[src/rtl/bus_arbiter.sv]
// bus_arbiter: round-robin arbiter/sequencer for the shared 9-bit snooping bus
// {op[8:7], tag[6:4], data[3:0]}. It grants one cache controller at a time, drives
// its message to memory and snoopers, holds the bus for read misses until memory
// returns data, and then pulses done (plus rdValid/err) back to the requester.
// The optional statistics counters are enabled by defining BUS_STATS_EN.
//
// Handshake: req[i] is a level request that the controller holds until done[i].
// The arbiter samples req only in IDLE. From then on it works from the message it
// latched, so later changes to req or reqMsg have no effect on that transaction.
// done[i] is a single-cycle pulse. A req[i] still high in the following IDLE cycle
// is treated as a new request.
module bus_arbiter #(
   parameter int NREQ    = 3,
   parameter int MEM_LAT = 2,
   parameter int MEM_TOP = 6
) (
   input  logic              clock,
   input  logic              reset,
   input  logic [NREQ-1:0]   req,
   input  logic [NREQ*9-1:0] reqMsg,
   input  logic [8:0]        memOut,
   output logic [NREQ-1:0]   gnt,
   output logic [8:0]        bus,
   output logic [3:0]        rdData,
   output logic              rdValid,
   output logic [NREQ-1:0]   done,
   output logic              err,
   output logic              busy,
`ifdef BUS_STATS_EN
   output logic [7:0]        rdCnt,
   output logic [7:0]        wbCnt,
   output logic [7:0]        invCnt,
   output logic [7:0]        errCnt,
`endif
   output logic [1:0]        dbg_state_o
);

   localparam int          IDXW     = $clog2(NREQ);
   localparam int          LATW     = (MEM_LAT > 2) ? $clog2(MEM_LAT) : 1;
   localparam logic [8:0]  IDLE_MSG = 9'h180;
   localparam logic [1:0]  OP_RD    = 2'd0;
   localparam logic [1:0]  OP_WB    = 2'd1;
   localparam logic [1:0]  OP_INV   = 2'd2;
   localparam logic [1:0]  OP_NOP   = 2'd3;
   localparam logic [2:0]  TAG_TOP  = 3'(MEM_TOP);

   typedef enum logic [1:0] {
      S_IDLE  = 2'd0,
      S_DRIVE = 2'd1,
      S_WAIT  = 2'd2,
      S_RESP  = 2'd3
   } state_t;

   state_t          state_q;
   logic [IDXW-1:0] ptr_q;
   logic [IDXW-1:0] cur_q;
   logic [1:0]      op_q;
   logic [LATW-1:0] lat_q;

   logic [IDXW-1:0] sel_d;
   logic            found_d;
   logic [8:0]      sel_msg_d;

`ifdef BUS_STATS_EN
   logic [7:0] rd_cnt_q;
   logic [7:0] wb_cnt_q;
   logic [7:0] inv_cnt_q;
   logic [7:0] err_cnt_q;

   assign rdCnt  = rd_cnt_q;
   assign wbCnt  = wb_cnt_q;
   assign invCnt = inv_cnt_q;
   assign errCnt = err_cnt_q;
`endif

   // Only the data nibble of the memory return is meaningful.
   logic unused_mem_bits;
   assign unused_mem_bits = &{1'b0, memOut[8:4]};

   assign dbg_state_o = state_q;

   function automatic logic [NREQ-1:0] onehot(input logic [IDXW-1:0] idx);
      return {{(NREQ-1){1'b0}}, 1'b1} << idx;
   endfunction

   function automatic logic [7:0] sat_inc(input logic [7:0] c);
      return (c == 8'hFF) ? c : c + 8'd1;
   endfunction

   // Round-robin pick: first asserted request scanning upward from ptr, wrapping.
   always_comb begin
      int j;
      found_d = 1'b0;
      sel_d   = '0;
      j       = 0;
      for (int k = 0; k < NREQ; k++) begin
         j = int'(ptr_q) + k;
         if (j >= NREQ) j = j - NREQ;
         if (!found_d && req[j]) begin
            found_d = 1'b1;
            sel_d   = IDXW'(j);
         end
      end
      sel_msg_d = reqMsg[9*int'(sel_d) +: 9];
   end

   // Transaction FSM; every output is a register updated here.
   always_ff @(posedge clock or posedge reset) begin
      if (reset) begin
         state_q   <= S_IDLE;
         ptr_q     <= '0;
         cur_q     <= '0;
         op_q      <= OP_NOP;
         lat_q     <= '0;
         bus       <= IDLE_MSG;
         gnt       <= '0;
         done      <= '0;
         rdValid   <= 1'b0;
         rdData    <= 4'h0;
         err       <= 1'b0;
         busy      <= 1'b0;
`ifdef BUS_STATS_EN
         rd_cnt_q  <= 8'h00;
         wb_cnt_q  <= 8'h00;
         inv_cnt_q <= 8'h00;
         err_cnt_q <= 8'h00;
`endif
      end else begin
         done    <= '0;
         rdValid <= 1'b0;
         err     <= 1'b0;
         case (state_q)
            S_IDLE: begin
               if (found_d) begin
                  cur_q <= sel_d;
                  op_q  <= sel_msg_d[8:7];
                  busy  <= 1'b1;
                  if (sel_msg_d[8:7] == OP_NOP) begin
                     // No-op message: acknowledge without a bus cycle.
                     state_q <= S_RESP;
                     done    <= onehot(sel_d);
                  end else if (sel_msg_d[6:4] > TAG_TOP) begin
                     // Tag outside memory: reject, bus stays idle.
                     state_q <= S_RESP;
                     done    <= onehot(sel_d);
                     err     <= 1'b1;
`ifdef BUS_STATS_EN
                     err_cnt_q <= sat_inc(err_cnt_q);
`endif
                  end else begin
                     state_q <= S_DRIVE;
                     gnt     <= onehot(sel_d);
                     bus     <= sel_msg_d;
                  end
               end
            end
            S_DRIVE: begin
               if (op_q == OP_RD && MEM_LAT > 1) begin
                  state_q <= S_WAIT;
                  lat_q   <= LATW'(MEM_LAT - 2);
               end else begin
                  state_q <= S_RESP;
                  gnt     <= '0;
                  bus     <= IDLE_MSG;
                  done    <= onehot(cur_q);
                  if (op_q == OP_RD) begin
                     rdData  <= memOut[3:0];
                     rdValid <= 1'b1;
                  end
`ifdef BUS_STATS_EN
                  if (op_q == OP_RD)  rd_cnt_q  <= sat_inc(rd_cnt_q);
                  if (op_q == OP_WB)  wb_cnt_q  <= sat_inc(wb_cnt_q);
                  if (op_q == OP_INV) inv_cnt_q <= sat_inc(inv_cnt_q);
`endif
               end
            end
            S_WAIT: begin
               // Read miss keeps the bus for MEM_LAT cycles in total.
               if (lat_q == '0) begin
                  state_q <= S_RESP;
                  gnt     <= '0;
                  bus     <= IDLE_MSG;
                  done    <= onehot(cur_q);
                  rdData  <= memOut[3:0];
                  rdValid <= 1'b1;
`ifdef BUS_STATS_EN
                  rd_cnt_q <= sat_inc(rd_cnt_q);
`endif
               end else begin
                  lat_q <= lat_q - 1'b1;
               end
            end
            S_RESP: begin
               // One idle cycle so memory always sees a bus change between messages.
               state_q <= S_IDLE;
               busy    <= 1'b0;
               ptr_q   <= (cur_q == IDXW'(NREQ - 1)) ? '0 : cur_q + 1'b1;
            end
            default: begin
               state_q <= S_IDLE;
               gnt     <= '0;
               bus     <= IDLE_MSG;
               busy    <= 1'b0;
            end
         endcase
      end
   end

endmodule

[config.mk]
export PLATFORM = ihp-sg13g2
export DESIGN_NAME = bus_arbiter
export DESIGN_NICKNAME = d
export VERILOG_FILES = /design/src/rtl/bus_arbiter.sv
export SDC_FILE = /design/constraint.sdc
export NUM_CORES = 1
export LEC_CHECK = 0
export ABC_AREA = 1
export BUFFER_PORTS_ARGS = -buffer_cell sg13g2_buf_4
export CAP_MARGIN = 10
export CORE_ASPECT_RATIO = 1.25
export CORE_UTILIZATION = 54
export DETAILED_ROUTE_END_ITERATION = 6
export PLACE_DENSITY = 0.83
export SETUP_SLACK_MARGIN = 0.02
export SYNTH_ARGS = -nofsm -noshare
export SYNTH_HDL_FRONTEND = slang
export SYNTH_SLANG_ARGS = --single-unit
[constraint.sdc]
create_clock -name clock -period 2.8 [get_ports clock]
set_input_delay 0.28 -clock clock [delete_from_list [all_inputs] [get_ports clock]]
set_output_delay 0.28 -clock clock [all_outputs]
set_load 0.005 [all_outputs]
; ---- After elaboration in Yosys (flattened, before gate mapping)
; Index checks and enable logic that the tools add are counted.
[op_classes]
eq_ne = 11
order_cmp = 7
reduce_logical = 15
bitwise = 1
add_sub_neg = 7
n_mul = 1
n_mux = 54
shift = 3
[op_table]
columns = operator, n
row1 = < comparator 32 x 4 -> 1 bit (second input constant), 3
row2 = two-way mux 32 bit, 3
row3 = two-way mux 9 bit, 5
row4 = two-way mux 3 bit, 10
row5 = one-hot mux 9 bit (3 select lines), 1
row6 = variable part select 27 x 7 -> 9 bit, 1
row7 = two-way mux 1 bit, 19
row8 = one-hot mux 3 bit (3 select lines), 2
row9 = two-way mux 2 bit, 8
row10 = inequality test 2 bit (second input constant), 6
row11 = AND reduction 2 bit, 5
row12 = equality test 2 bit (second input constant), 4
row13 = one-hot mux 2 bit (4 select lines), 1
row14 = subtractor 3 x 2 -> 4 bit (second input constant), 2
row15 = binary-select mux 1 bit (select 2 bit), 3
row16 = >= comparator 3 x 2 -> 1 bit (second input constant), 2
row17 = multiplier 4 x 2 -> 6 bit (first input constant), 1
row18 = AND reduction 6 bit, 1
row19 = << shifter 1 x 2 -> 3 bit (first input constant), 2
row20 = zero test 2 bit, 2
row21 = one-hot mux 1 bit (2 select lines), 2
row22 = nonzero test 2 bit, 2
row23 = adder 2 x 1 -> 3 bit (second input constant), 1
row24 = adder 2 x 2 -> 3 bit (second input constant), 1
row25 = 10 further kinds, 12
[totals]
word_cells = 111
out_inout_bits = 24
input_bits = 41
regBits = 31

; ---- Logic depth before layout (Yosys ltp)
; Gate-level depths: netlist (run 1).
[depth]
word_depth = 19
mapped_depth = 18
mapped_depth_nobuf = 16

; ---- Worst setup path before layout (run 1)
; No wires, ideal clock.
[synth_path]
path_type = register to register
from = register ptr_q[1]
to = register bus[0]
path_stages_with_launch = 17
arrival_ns = 1.353
period_less_slack_ns = 1.471
t_required_ns = 2.682
setup_ns = 0.118
slack_ns = 1.329
path_cell_list = dfrbpq_1 -> xnor2_1 -> nand2_1 -> nand3_1 -> nor2_1 -> nand3_1 -> nand2b_1 -> buf_4 -> nor2_2 -> a21oi_2 -> nand2_1 -> nand2_1 -> nand2_2 -> nand2_2 -> buf_8 -> nand2_1 -> nand2_1
[synth_via]
elab_chain_len = 18
word_cells_on_any_way = 42
cone_classes = add/sub (5) / mul (1) / order compare (4) / eq/ne (4) / shift (1) / mux (22) / reduce/logical (5)
[synth_lines]
columns = item, line
row1 = start: declaration, 55  ; logic [IDXW-1:0] ptr_q;
row2 = start signal: assignment, 197  ; ptr_q <= (cur_q == IDXW'(NREQ - 1)) ? '0 : cur_q + 1'b1;
row3 = "parallel branches: the longest is 18 deep, another holds multiplier 4 x 2 -> 6 bit", n/a
row4 = end signal: assignment, 153  ; bus <= sel_msg_d;
row5 = end: declaration, 23  ; output logic [8:0] bus,
; Several ways; the timed one is not identified. The select of a mux whose other input is x is not followed.
; A chain may end at the register's enable or synchronous reset.

; ---- Worst setup path after layout (run 1)
[layout_path]
from = register ptr_q[1]
to = register bus[2]
; Same word-level chain as after synthesis.

==> impl_metrics.tcl, run 1 <==
set metrics [dict create \
    status "complete, no violations" \
    routed_wl_um 6090 \
    final_hold_viol_count 0 \
    hp-class "in -> reg" \
    wl_metal2_um 3510 \
    yosys_warnings 1 \
    dp_cells 272 \
    internal_power_w 0.00133 \
    drive_above_1_share 0.265 \
    wl_per_cell_um 21.5 \
    drt-pass1-iter-count 4 \
    ys_types 22 \
    synth_cells 206 \
    die-height_um 118 \
    relSlewSlack 0.876 \
    syn_nets 247 \
    grt_first_pass_wirelength_um 9700 \
    finalCritPeriodShare 0.729 \
    num-nets-final 324 \
    cp-end-kind "flop" \
    peakVddDrop_v 0.00345 \
    area_delta_synth_final_pct 34.6 \
    p_leak_nw 102 \
    drcViolationCount 0 \
    setup_slack_ns 0.758 \
    drv_fanout 0 \
    fin_crit_ns 2.04 \
    cts-buffers-inserted 9 \
    power_switching_w 0.000682 \
    pwr-share-seq 0.447 \
    yosysSeqAreaShare 0.500 \
    gr-total-overflow 0 \
    place.gp.congestion 0.503 \
    antenna_found_initial 0 \
    post_cts_resized 0 \
    numPortBuffers 59 \
    pwr-share-comb 0.445 \
    row_count 21 \
    required_ns 2.90 \
    critPathLaunchType "flop" \
    switching_share 0.338 \
    ff2ff_path_depth 17 \
    layout_commonest_cell "buf_4" \
    hpwl_um 4990 \
    antennaDiodeCount 0 \
    maxSlewViolCount 0 \
    ioPinCount 65 \
    synth_area_per_cell_um2 14.3 \
    viasPerCell 5.39 \
    critical_path_class "reg -> reg" \
    worstHoldPathCells 2 \
    cp_max_fo 8 \
    worstPathArrival_ns 2.14 \
    cts_hold_buf 0 \
    instances_no_fill 283 \
    fin_skew_ns 0.00295 \
    finalSetupViolations 0 \
    postRouteAntennaNets 0 \
    cts.reportedPaths.clkPinSlew_ns 0.04 \
    coreArea_mm2 0.00518 \
    start_util 0.568 \
    clock_latency_ns 0.21 \
    track_usage 0.0753 \
    htree_levels 3 \
    synth.cell_area_mm2 0.00294 \
    final_cell_mix "buf_4 (68), nand2_1 (49), dfrbpq_1 (30)" \
    cts_tree "built" \
    ys_ff_latch 30 \
    cts-root-buf "buf_4" \
    fmax_mhz 490 \
    first_global_vias 1523 \
    dieArea_mm2 0.0119 \
    routed.top_layer "Metal4" \
    cts_setup_buffers 0 \
    dr_wl_metal3_um 2410 \
    grt_max_degree 9 \
    clockBufferDepth 2 \
    clkSinkCount 30 \
    worst_pin_slew_ns 0.311 \
    dp_slack_ns 0.747 \
    clkPwrFrac 0.108 \
    num_tap_cells 0 \
    power.density_mw_per_mm2 509 \
    fin_tns_setup_ns 0 \
    cap_violations 0 \
    die_x_um 101 \
    drt_iter0_drc 64 \
    wl_metal4_um 164 \
    rsz0062_at_grt "false" \
    num_vias 1525 \
]
-- Yosys cell counts, drive strengths merged --
cell type | count | area (um^2)
nand2 | 52 | 388
o21ai | 10 | 90.7
nor3 | 14 | 127
buf | 5 | 67.1
a22oi | 1 | 10.8
nand3 | 20 | 181
a21oi | 8 | 83.5
nand2b | 9 | 81.6
nor2 | 27 | 200
mux2 | 4 | 72.6
dfrbpq | 30 | 1470
nand4 | 1 | 10.9
inv | 22 | 122
xnor2 | 1 | 14.5
a21o | 1 | 12.7
nor2b | 1 | 9.07
-- metal layers --
layer | global-route usage | vias up
Metal4 | 0 | 0
Metal1 | - | 841
Metal5 | 0 | -
Metal3 | 0.100 | 32
Metal2 | 0.219 | 652
-- layout make-up --
class | count | area [um^2]
multi-input cells | 149 | 1280
clock inverters | 2 | 10.9
repair buffers | 71 | 943
fillers | 246 | 1220
inverters | 22 | 122
clock buffers | 9 | 131
flip-flops and latches | 30 | 1470
-- flip-flops by register name, summed over array words and instances (netlist names), 2 cells and up --
name / count
bus: 9
cur_q: 2
dbg_state_o: 2
done: 3
gnt: 3
op_q: 2
ptr_q: 2
rdData: 4
-- power groups by stage --
stage | registers, W | logic [W] | clock network [W]
after CTS | 0.000903 | 0.000907 | 0.000221
after global routing | 0.000917 | 0.00101 | 0.000239
after global placement | 0.000902 | 0.000874 | 0
after detailed placement | 0.000907 | 0.000902 | 0
final | 0.000902 | 0.000897 | 0.000217
after floorplan | 0.000893 | 0.000600 | 0
-- critical path: stages, from the launching register on --
cell and delay, ns:
dfrbpq_1 0.23, inv_2 0.05, nor2_1 0.11, nand2_1 0.13, nand2_1 0.07, o21ai_1 0.07, inv_1 0.05, nand2_2 0.06
buf_1 0.15, nor2_2 0.15, a21oi_2 0.11, nand2_1 0.07, nand2_1 0.09, nand2_2 0.05, buf_1 0.18, buf_1 0.19
nand3_1 0.11, nand2_1 0.05
-- kinds of logic after synthesis --
kind of cell,count (synthesis),share of synthesized area
DFF,30,0.500
muxes,4,0.0247
and+or+nand+nor,124,0.339
AOI/OAI and AO/OA,20,0.0672
buffers and inverters,27,0.0642
xor gates and xnor gates,1,0.00494
-- path summary, 6_finish.rpt --
path | slack, ns | from | end
worst max-delay path | 0.76 | ptr_q[1] | bus[2]
worst min-delay path | 0.26 | memOut[0] | rdData[0]
worst max register to register | 0.76 | ptr_q[1] | bus[2]
worst min register to register | 0.29 | bus[8] | bus[8]
max in group asynchronous | 1.88 | reset | bus[4]
min in group asynchronous | 0.40 | reset | ptr_q[1]
-- through the flow --
step,instance area [um^2],total power (W),util,hold slack (ns)
global placement,3820,0.00178,0.737,0.278
detailed placement,3820,0.00181,0.737,0.282
global route,3960,0.00217,0.764,0.237
floorplan,2940,0.00149,-,0.265
finish,3960,0.00202,0.764,0.258
CTS,3960,0.00203,0.764,0.251
Power figures use the tool's default switching activity.
==> run 2, diff against run 1 <==
--- a/config.mk
+++ b/config.mk
@@ -5,13 +5,13 @@
 export SDC_FILE = /design/constraint.sdc
 export NUM_CORES = 1
 export LEC_CHECK = 0
-export ABC_AREA = 1
+export ABC_AREA = 0
 export BUFFER_PORTS_ARGS = -buffer_cell sg13g2_buf_4
 export CAP_MARGIN = 10
 export CORE_ASPECT_RATIO = 1.25
-export CORE_UTILIZATION = 54
+export CORE_UTILIZATION = 51
 export DETAILED_ROUTE_END_ITERATION = 6
-export PLACE_DENSITY = 0.83
+export PLACE_DENSITY = 0.79
 export SETUP_SLACK_MARGIN = 0.02
 export SYNTH_ARGS = -nofsm -noshare
 export SYNTH_HDL_FRONTEND = slang
==> constraint.sdc (replaced) <==
create_clock -name clock -period 2.1 [get_ports clock]
set_input_delay 0.21 -clock clock [delete_from_list [all_inputs] [get_ports clock]]
set_output_delay 0.21 -clock clock [all_outputs]
set_load 0.005 [all_outputs]
==> run 2 against run 1 <==
  * Setup slack lost 0.56 ns
  * Worst hold slack lost 0.069 ns
  * Global-route usage down 0.080 points
  * Clock-buffer cell count unchanged
  * Maximum frequency up 7.5%
  * Via count fell by 4.3%
  * Clock power rose by 33%
  * Synthesized cell count shrank 15%
  * Critical path depth fell by 9
  * Highest routed layer is now Metal5
==> impl_metrics.tcl, run 2 <==
set metrics [dict create \
    clockBufferDepth 2 \
    antenna_found_initial 0 \
    synthFlopType "dfrbpq_1" \
    row_count 22 \
    worstPathArrival_ns 1.99 \
    grt_first_pass_wirelength_um 9780 \
    dp_cells 239 \
    die-height_um 120 \
    worstHoldPathCells 2 \
    relSlewSlack 0.851 \
    fin_skew_ns 0.00600 \
    drive_above_1_share 0.300 \
    largest_register_ffs 9 \
    cpMaxStageDelayCell "dfrbpq_1" \
    yosys_warnings 1 \
    crit_chain "nor2b_1 -> o21ai_1 -> nand3_1 -> o21ai_1 -> nor4_2 -> nor3_2 -> buf_1 -> mux2_1" \
    cts-root-buf "buf_4" \
    finalSetupViolations 0 \
    critical_path_class "reg -> reg" \
    cts.reportedPaths.clkPinSlew_ns 0.04 \
    cts_tree "built" \
    finalCritPeriodShare 0.904 \
    cts_hold_buf 0 \
    required_ns 2.19 \
    viasPerCell 5.84 \
    fin_crit_ns 1.90 \
    num_vias 1459 \
    clkSinkCount 30 \
    cap_violations 0 \
    layout_commonest_cell "buf_4" \
    drt-pass1-iter-count 4 \
    critPathLaunchType "flop" \
    status "complete, no violations" \
    dp_slack_ns 0.195 \
    num_tap_cells 0 \
    post_cts_resized 0 \
    ys_ff_latch 30 \
    final_cell_mix "buf_4 (68), dfrbpq_1 (30), nor2_1 (20), o21ai_1 (20)" \
    drt_iter0_drc 105 \
    first_global_vias 1490 \
    yosysSeqAreaShare 0.500 \
    synth_area_per_cell_um2 16.7 \
    synth.cell_area_mm2 0.00294 \
    drv_fanout 0 \
    cp_max_fo 8 \
    cp-end-kind "flop" \
    p_total_w 0.00239 \
    place.gp.congestion 0.551 \
    coreArea_mm2 0.00559 \
    place_area_mm2 0.00379 \
    cts_setup_buffers 0 \
    drcViolationCount 0 \
    synth_top_area_share 0.500 \
    track_usage 0.0745 \
    htree_levels 3 \
    postRouteAntennaNets 0 \
    syn_nets 217 \
    power.density_mw_per_mm2 608 \
    dieArea_mm2 0.0123 \
    ys_top_cells_by_count "dfrbpq_1 (30), nor2_1 (20), o21ai_1 (20)" \
    wl_per_cell_um 25.1 \
    peakVddDrop_v 0.00650 \
    stdcell_area_mm2 0.00394 \
    ioPinCount 65 \
    hpwl_um 5220 \
    largest-register "bus" \
    ys_types 27 \
    fin_tns_setup_ns 0 \
    grt_max_degree 9 \
    start_util 0.526 \
    synth_top_area_cell "dfrbpq_1" \
    fmax_mhz 526 \
    numPortBuffers 59 \
    cpPeakStageDelay_ns 0.28 \
    setup_slack_ns 0.201 \
    final_hold_viol_count 0 \
    worst_pin_slew_ns 0.372 \
    cts-buffers-inserted 9 \
    synth_cells 176 \
    hp-class "in -> reg" \
    rsz0062_at_grt "false" \
    synth.area.top_cells "dfrbpq_1 (50%), mux2_1 (8.6%), o21ai_1 (6.2%)" \
    num-nets-final 291 \
    synth.most_common_cell "dfrbpq_1" \
    die_x_um 103 \
    gr-total-overflow 0 \
    fillCellCount 264 \
    crit_path_frequent_cell "o21ai_1" \
    maxSlewViolCount 0 \
    instances_no_fill 250 \
    ff2ff_path_depth 8 \
    antennaDiodeCount 0 \
    area_delta_synth_final_pct 33.8 \
    routed_wl_um 6280 \
    clock_latency_ns 0.21 \
    p_leak_nw 134 \
    reg.largest.list "bus x9, rdData x4" \
]
## run 2: cell count changes in the layout (fill, tap and decap cells not counted), moves of 4 or more
| cell | change |
|---|---|
| a21o_1 | +4 |
| and2_1 | +14 |
| buf_1 | -4 |
| inv_1 | -9 |
| mux2_1 | +10 |
| nand2_1 | -38 |
| nand3_1 | -16 |
| nor2_1 | -6 |
| nor2b_1 | +5 |
| nor3_1 | -5 |
| o21ai_1 | +10 |
## run 2: path summary, 6_finish.rpt
path / slack, ns / endpoint / start
min reg2reg: 0.30 / bus[8] / bus[8]
max: 0.20 / bus[5] / ptr_q[0]
max reg2reg: 0.20 / bus[5] / ptr_q[0]
max in group asynchronous: 1.31 / rdData[2] / reset
min: 0.19 / rdData[3] / memOut[3]
min in group asynchronous: 0.29 / done[1] / reset
## run 2: cells by family (layout without fill, tap and decap cells)
| group | after synthesis | count (layout) | share of synthesized area |
|---|---|---|---|
| and+or+nand+nor | 79 | 79 | 0.238 |
| DFF | 30 | 30 | 0.500 |
| muxes | 15 | 15 | 0.0932 |
| buffers and inverters | 17 | 91 | 0.0463 |
| AOI/OAI and AO/OA | 35 | 35 | 0.123 |
## run 2: routing by layer
metal	routed length [um]	GRT usage	part of all wire
Metal2	3490	0.205	0.56
Metal4	165	0.00327	0.026
Metal3	2610	0.105	0.42
Metal5	14	0	0.0022
## run 2: layout make-up
class | count | area, um^2 | share of cell area
multi-input combinational | 129 | 1340 | 0.339
sequential | 30 | 1470 | 0.373
clock buffer | 9 | 131 | 0.0332
timing repair buffer | 68 | 924 | 0.235
clock inverter | 2 | 10.9 | 0.00277
inverter | 12 | 65.3 | 0.0166
## run 2: critical path, delay by kind of cell (launching register included)
kind / cells / cell delay, ns
AOI/OAI and AO/OA: 2 / 0.43
buffers and inverters: 1 / 0.23
DFF: 1 / 0.28
muxes: 1 / 0.21
and+or+nand+nor: 4 / 0.63
## run 2: report_power, final
| group | internal [W] | switching [W] |
|---|---|---|
| Sequential | 0.00112 | 0.0000991 |
| Combinational | 0.000484 | 0.000398 |
| Clock | 0.000159 | 0.000130 |
## run 2: per-stage QoR
| stage | hold WS, ns | util |
|---|---|---|
| finish | 0.189 | 0.704 |
| global route | 0.171 | 0.704 |
| CTS | 0.180 | 0.704 |
| detailed placement | 0.289 | 0.679 |
| global placement | 0.283 | 0.679 |
| floorplan | 0.272 | - |
==> run 3, diff against run 2 <==
--- a/config.mk
+++ b/config.mk
@@ -9,9 +9,9 @@
 export BUFFER_PORTS_ARGS = -buffer_cell sg13g2_buf_4
 export CAP_MARGIN = 10
 export CORE_ASPECT_RATIO = 1.25
-export CORE_UTILIZATION = 51
+export CORE_UTILIZATION = 54
 export DETAILED_ROUTE_END_ITERATION = 6
-export PLACE_DENSITY = 0.79
+export PLACE_DENSITY = 0.83
 export SETUP_SLACK_MARGIN = 0.02
 export SYNTH_ARGS = -nofsm -noshare
 export SYNTH_HDL_FRONTEND = slang
==> constraint.sdc (replaced) <==
create_clock -name clock -period 2.2 [get_ports clock]
set_input_delay 0.22 -clock clock [delete_from_list [all_inputs] [get_ports clock]]
set_output_delay 0.22 -clock clock [all_outputs]
set_load 0.005 [all_outputs]
==> run 3 against run 2 <==
  * Clock skew fell by 0.0014 ns
  * Sequential power fell by 4%
  * Routed wire length rose by 2.3%
  * Non-clock buffer count did not move
  * Clock power fell by 4%
  * First-iteration DRC count rose by 30%
  * Largest power group unchanged
  * Sequential share of layout area barely moved
  * Total power fell by 4.3%
  * Setup slack improved by 0.11 ns
  * Maximum frequency rose by 0.38%
  * Register-to-register slack improved by 0.11 ns
==> impl_metrics.tcl, run 3 (synthesized netlist as in run 2, its figures left out) <==
set metrics [dict create \
    final_hold_viol_count 0 \
    peakVddDrop_v 0.0109 \
    viasPerCell 6.08 \
    p_leak_nw 113 \
    coreArea_mm2 0.00518 \
    cts-buffers-inserted 9 \
    drt-pass1-iter-count 4 \
    stdcell_area_mm2 0.00393 \
    setup_slack_ns 0.308 \
    numPortBuffers 59 \
    htree_levels 3 \
    place_area_mm2 0.00379 \
    postRouteAntennaNets 0 \
    clkSinkCount 30 \
    largest_register_ffs 9 \
    row_count 21 \
    power_switching_w 0.000605 \
    cts_tree "built" \
    dp_slack_ns 0.278 \
    routed_wl_um 6430 \
    largest-register "bus" \
    fillCellCount 209 \
    place.gp.congestion 0.579 \
    fin_crit_ns 1.89 \
    wl_metal4_um 205 \
    drcViolationCount 0 \
    die-height_um 118 \
    cts_hold_buf 0 \
    wl_per_cell_um 25.7 \
    die_x_um 101 \
    power.density_mw_per_mm2 582 \
    hpwl_um 5350 \
    worst_pin_slew_ns 0.363 \
    layout_commonest_cell "buf_4" \
    finalSetupViolations 0 \
    num_tap_cells 0 \
    relSlewSlack 0.855 \
    antennaDiodeCount 0 \
    clock_latency_ns 0.21 \
    finalCritPeriodShare 0.860 \
    required_ns 2.29 \
    cts.reportedPaths.clkPinSlew_ns 0.04 \
    grt_max_degree 9 \
    status "complete, no violations" \
    cp_max_fo 8 \
    critPathLaunchType "flop" \
    area_delta_synth_final_pct 33.7 \
    rsz0062_at_grt "false" \
    drv_fanout 0 \
    fmax_mhz 528 \
    dr_wl_metal3_um 2870 \
    num_vias 1521 \
    pwr-share-comb 0.368 \
    fin_tns_setup_ns 0 \
    switching_share 0.264 \
    drive_above_1_share 0.296 \
    critical_path_class "reg -> reg" \
    maxSlewViolCount 0 \
    ioPinCount 65 \
    cts-root-buf "buf_4" \
    start_util 0.568 \
    fin_util 0.759 \
    gr-total-overflow 0 \
    grt_first_pass_wirelength_um 10000 \
    hp-class "in -> reg" \
    worstPathArrival_ns 1.98 \
    clkPwrFrac 0.121 \
    holdWs_ns 0.200 \
    num-nets-final 291 \
    reg.largest.list "bus x9, rdData x4" \
    cap_violations 0 \
    clockBufferDepth 2 \
    dieArea_mm2 0.0119 \
    cts_setup_buffers 0 \
    post_cts_resized 0 \
    final_cell_mix "buf_4 (68), dfrbpq_1 (30), nor2_1 (20), o21ai_1 (20)" \
    internal_power_w 0.00168 \
    pwr-share-seq 0.511 \
    wl_metal2_um 3350 \
    fin_skew_ns 0.00460 \
    antenna_found_initial 0 \
    cp-end-kind "flop" \
    drt_iter0_drc 136 \
    first_global_vias 1552 \
    track_usage 0.0785 \
]
## run 3: changes by cell type in the layout (fill, tap and decap cells not counted)
cell	delta
buf_1	+1
buf_2	-1
## run 3: per-stage QoR
stage	std cells	power, W
2_1_floorplan	176	0.00164
3_3_place_gp	239	0.00198
3_5_place_dp	239	0.00202
4_1_cts	250	0.00230
5_1_grt	250	0.00241
6_report	250	0.00229
## run 3: critical path, stage by stage (launching register included)
cell and delay (ns):
dfrbpq_1 0.25, nand2b_1 0.13, a221oi_1 0.34, buf_1 0.24
a21oi_1 0.09, nor4_2 0.26, nor3_2 0.11, buf_1 0.19
mux2_1 0.18
## run 3: layout make-up
class / instances / area [um^2] / share of cell area
multi-input combinational: 129 / 1340 / 0.339
timing repair buffer: 68 / 922 / 0.234
sequential: 30 / 1470 / 0.374
clock inverter: 2 / 10.9 / 0.00277
inverter: 12 / 65.3 / 0.0166
clock buffer: 9 / 131 / 0.0332
## run 3: metal layers
layer | share of wire | track usage
Metal4 | 0.032 | 0
Metal3 | 0.45 | 0.113
Metal5 | 0 | 0
Metal2 | 0.52 | 0.216
## run 3: path summary, 6_finish.rpt
check                               start        endpoint  slack, ns  cells past startpoint
worst max-delay path             ptr_q[0]          bus[2]       0.31                      8
worst min-delay path            memOut[1]       rdData[1]       0.20                      2
worst max register to register   ptr_q[0]          bus[2]       0.31                      8
worst min register to register     bus[6]          bus[6]       0.29                      2
max in group asynchronous           reset         op_q[0]       1.43                      4
min in group asynchronous           reset  dbg_state_o[1]       0.29                      2
## run 3: power groups by stage
stage | logic (W) | clock network, W | registers (W)
after CTS | 0.000845 | 0.000283 | 0.00117
after global placement | 0.000812 | 0 | 0.00116
after global routing | 0.000918 | 0.000309 | 0.00119
final | 0.000842 | 0.000277 | 0.00117
after floorplan | 0.000483 | 0 | 0.00115
after detailed placement | 0.000840 | 0 | 0.00118
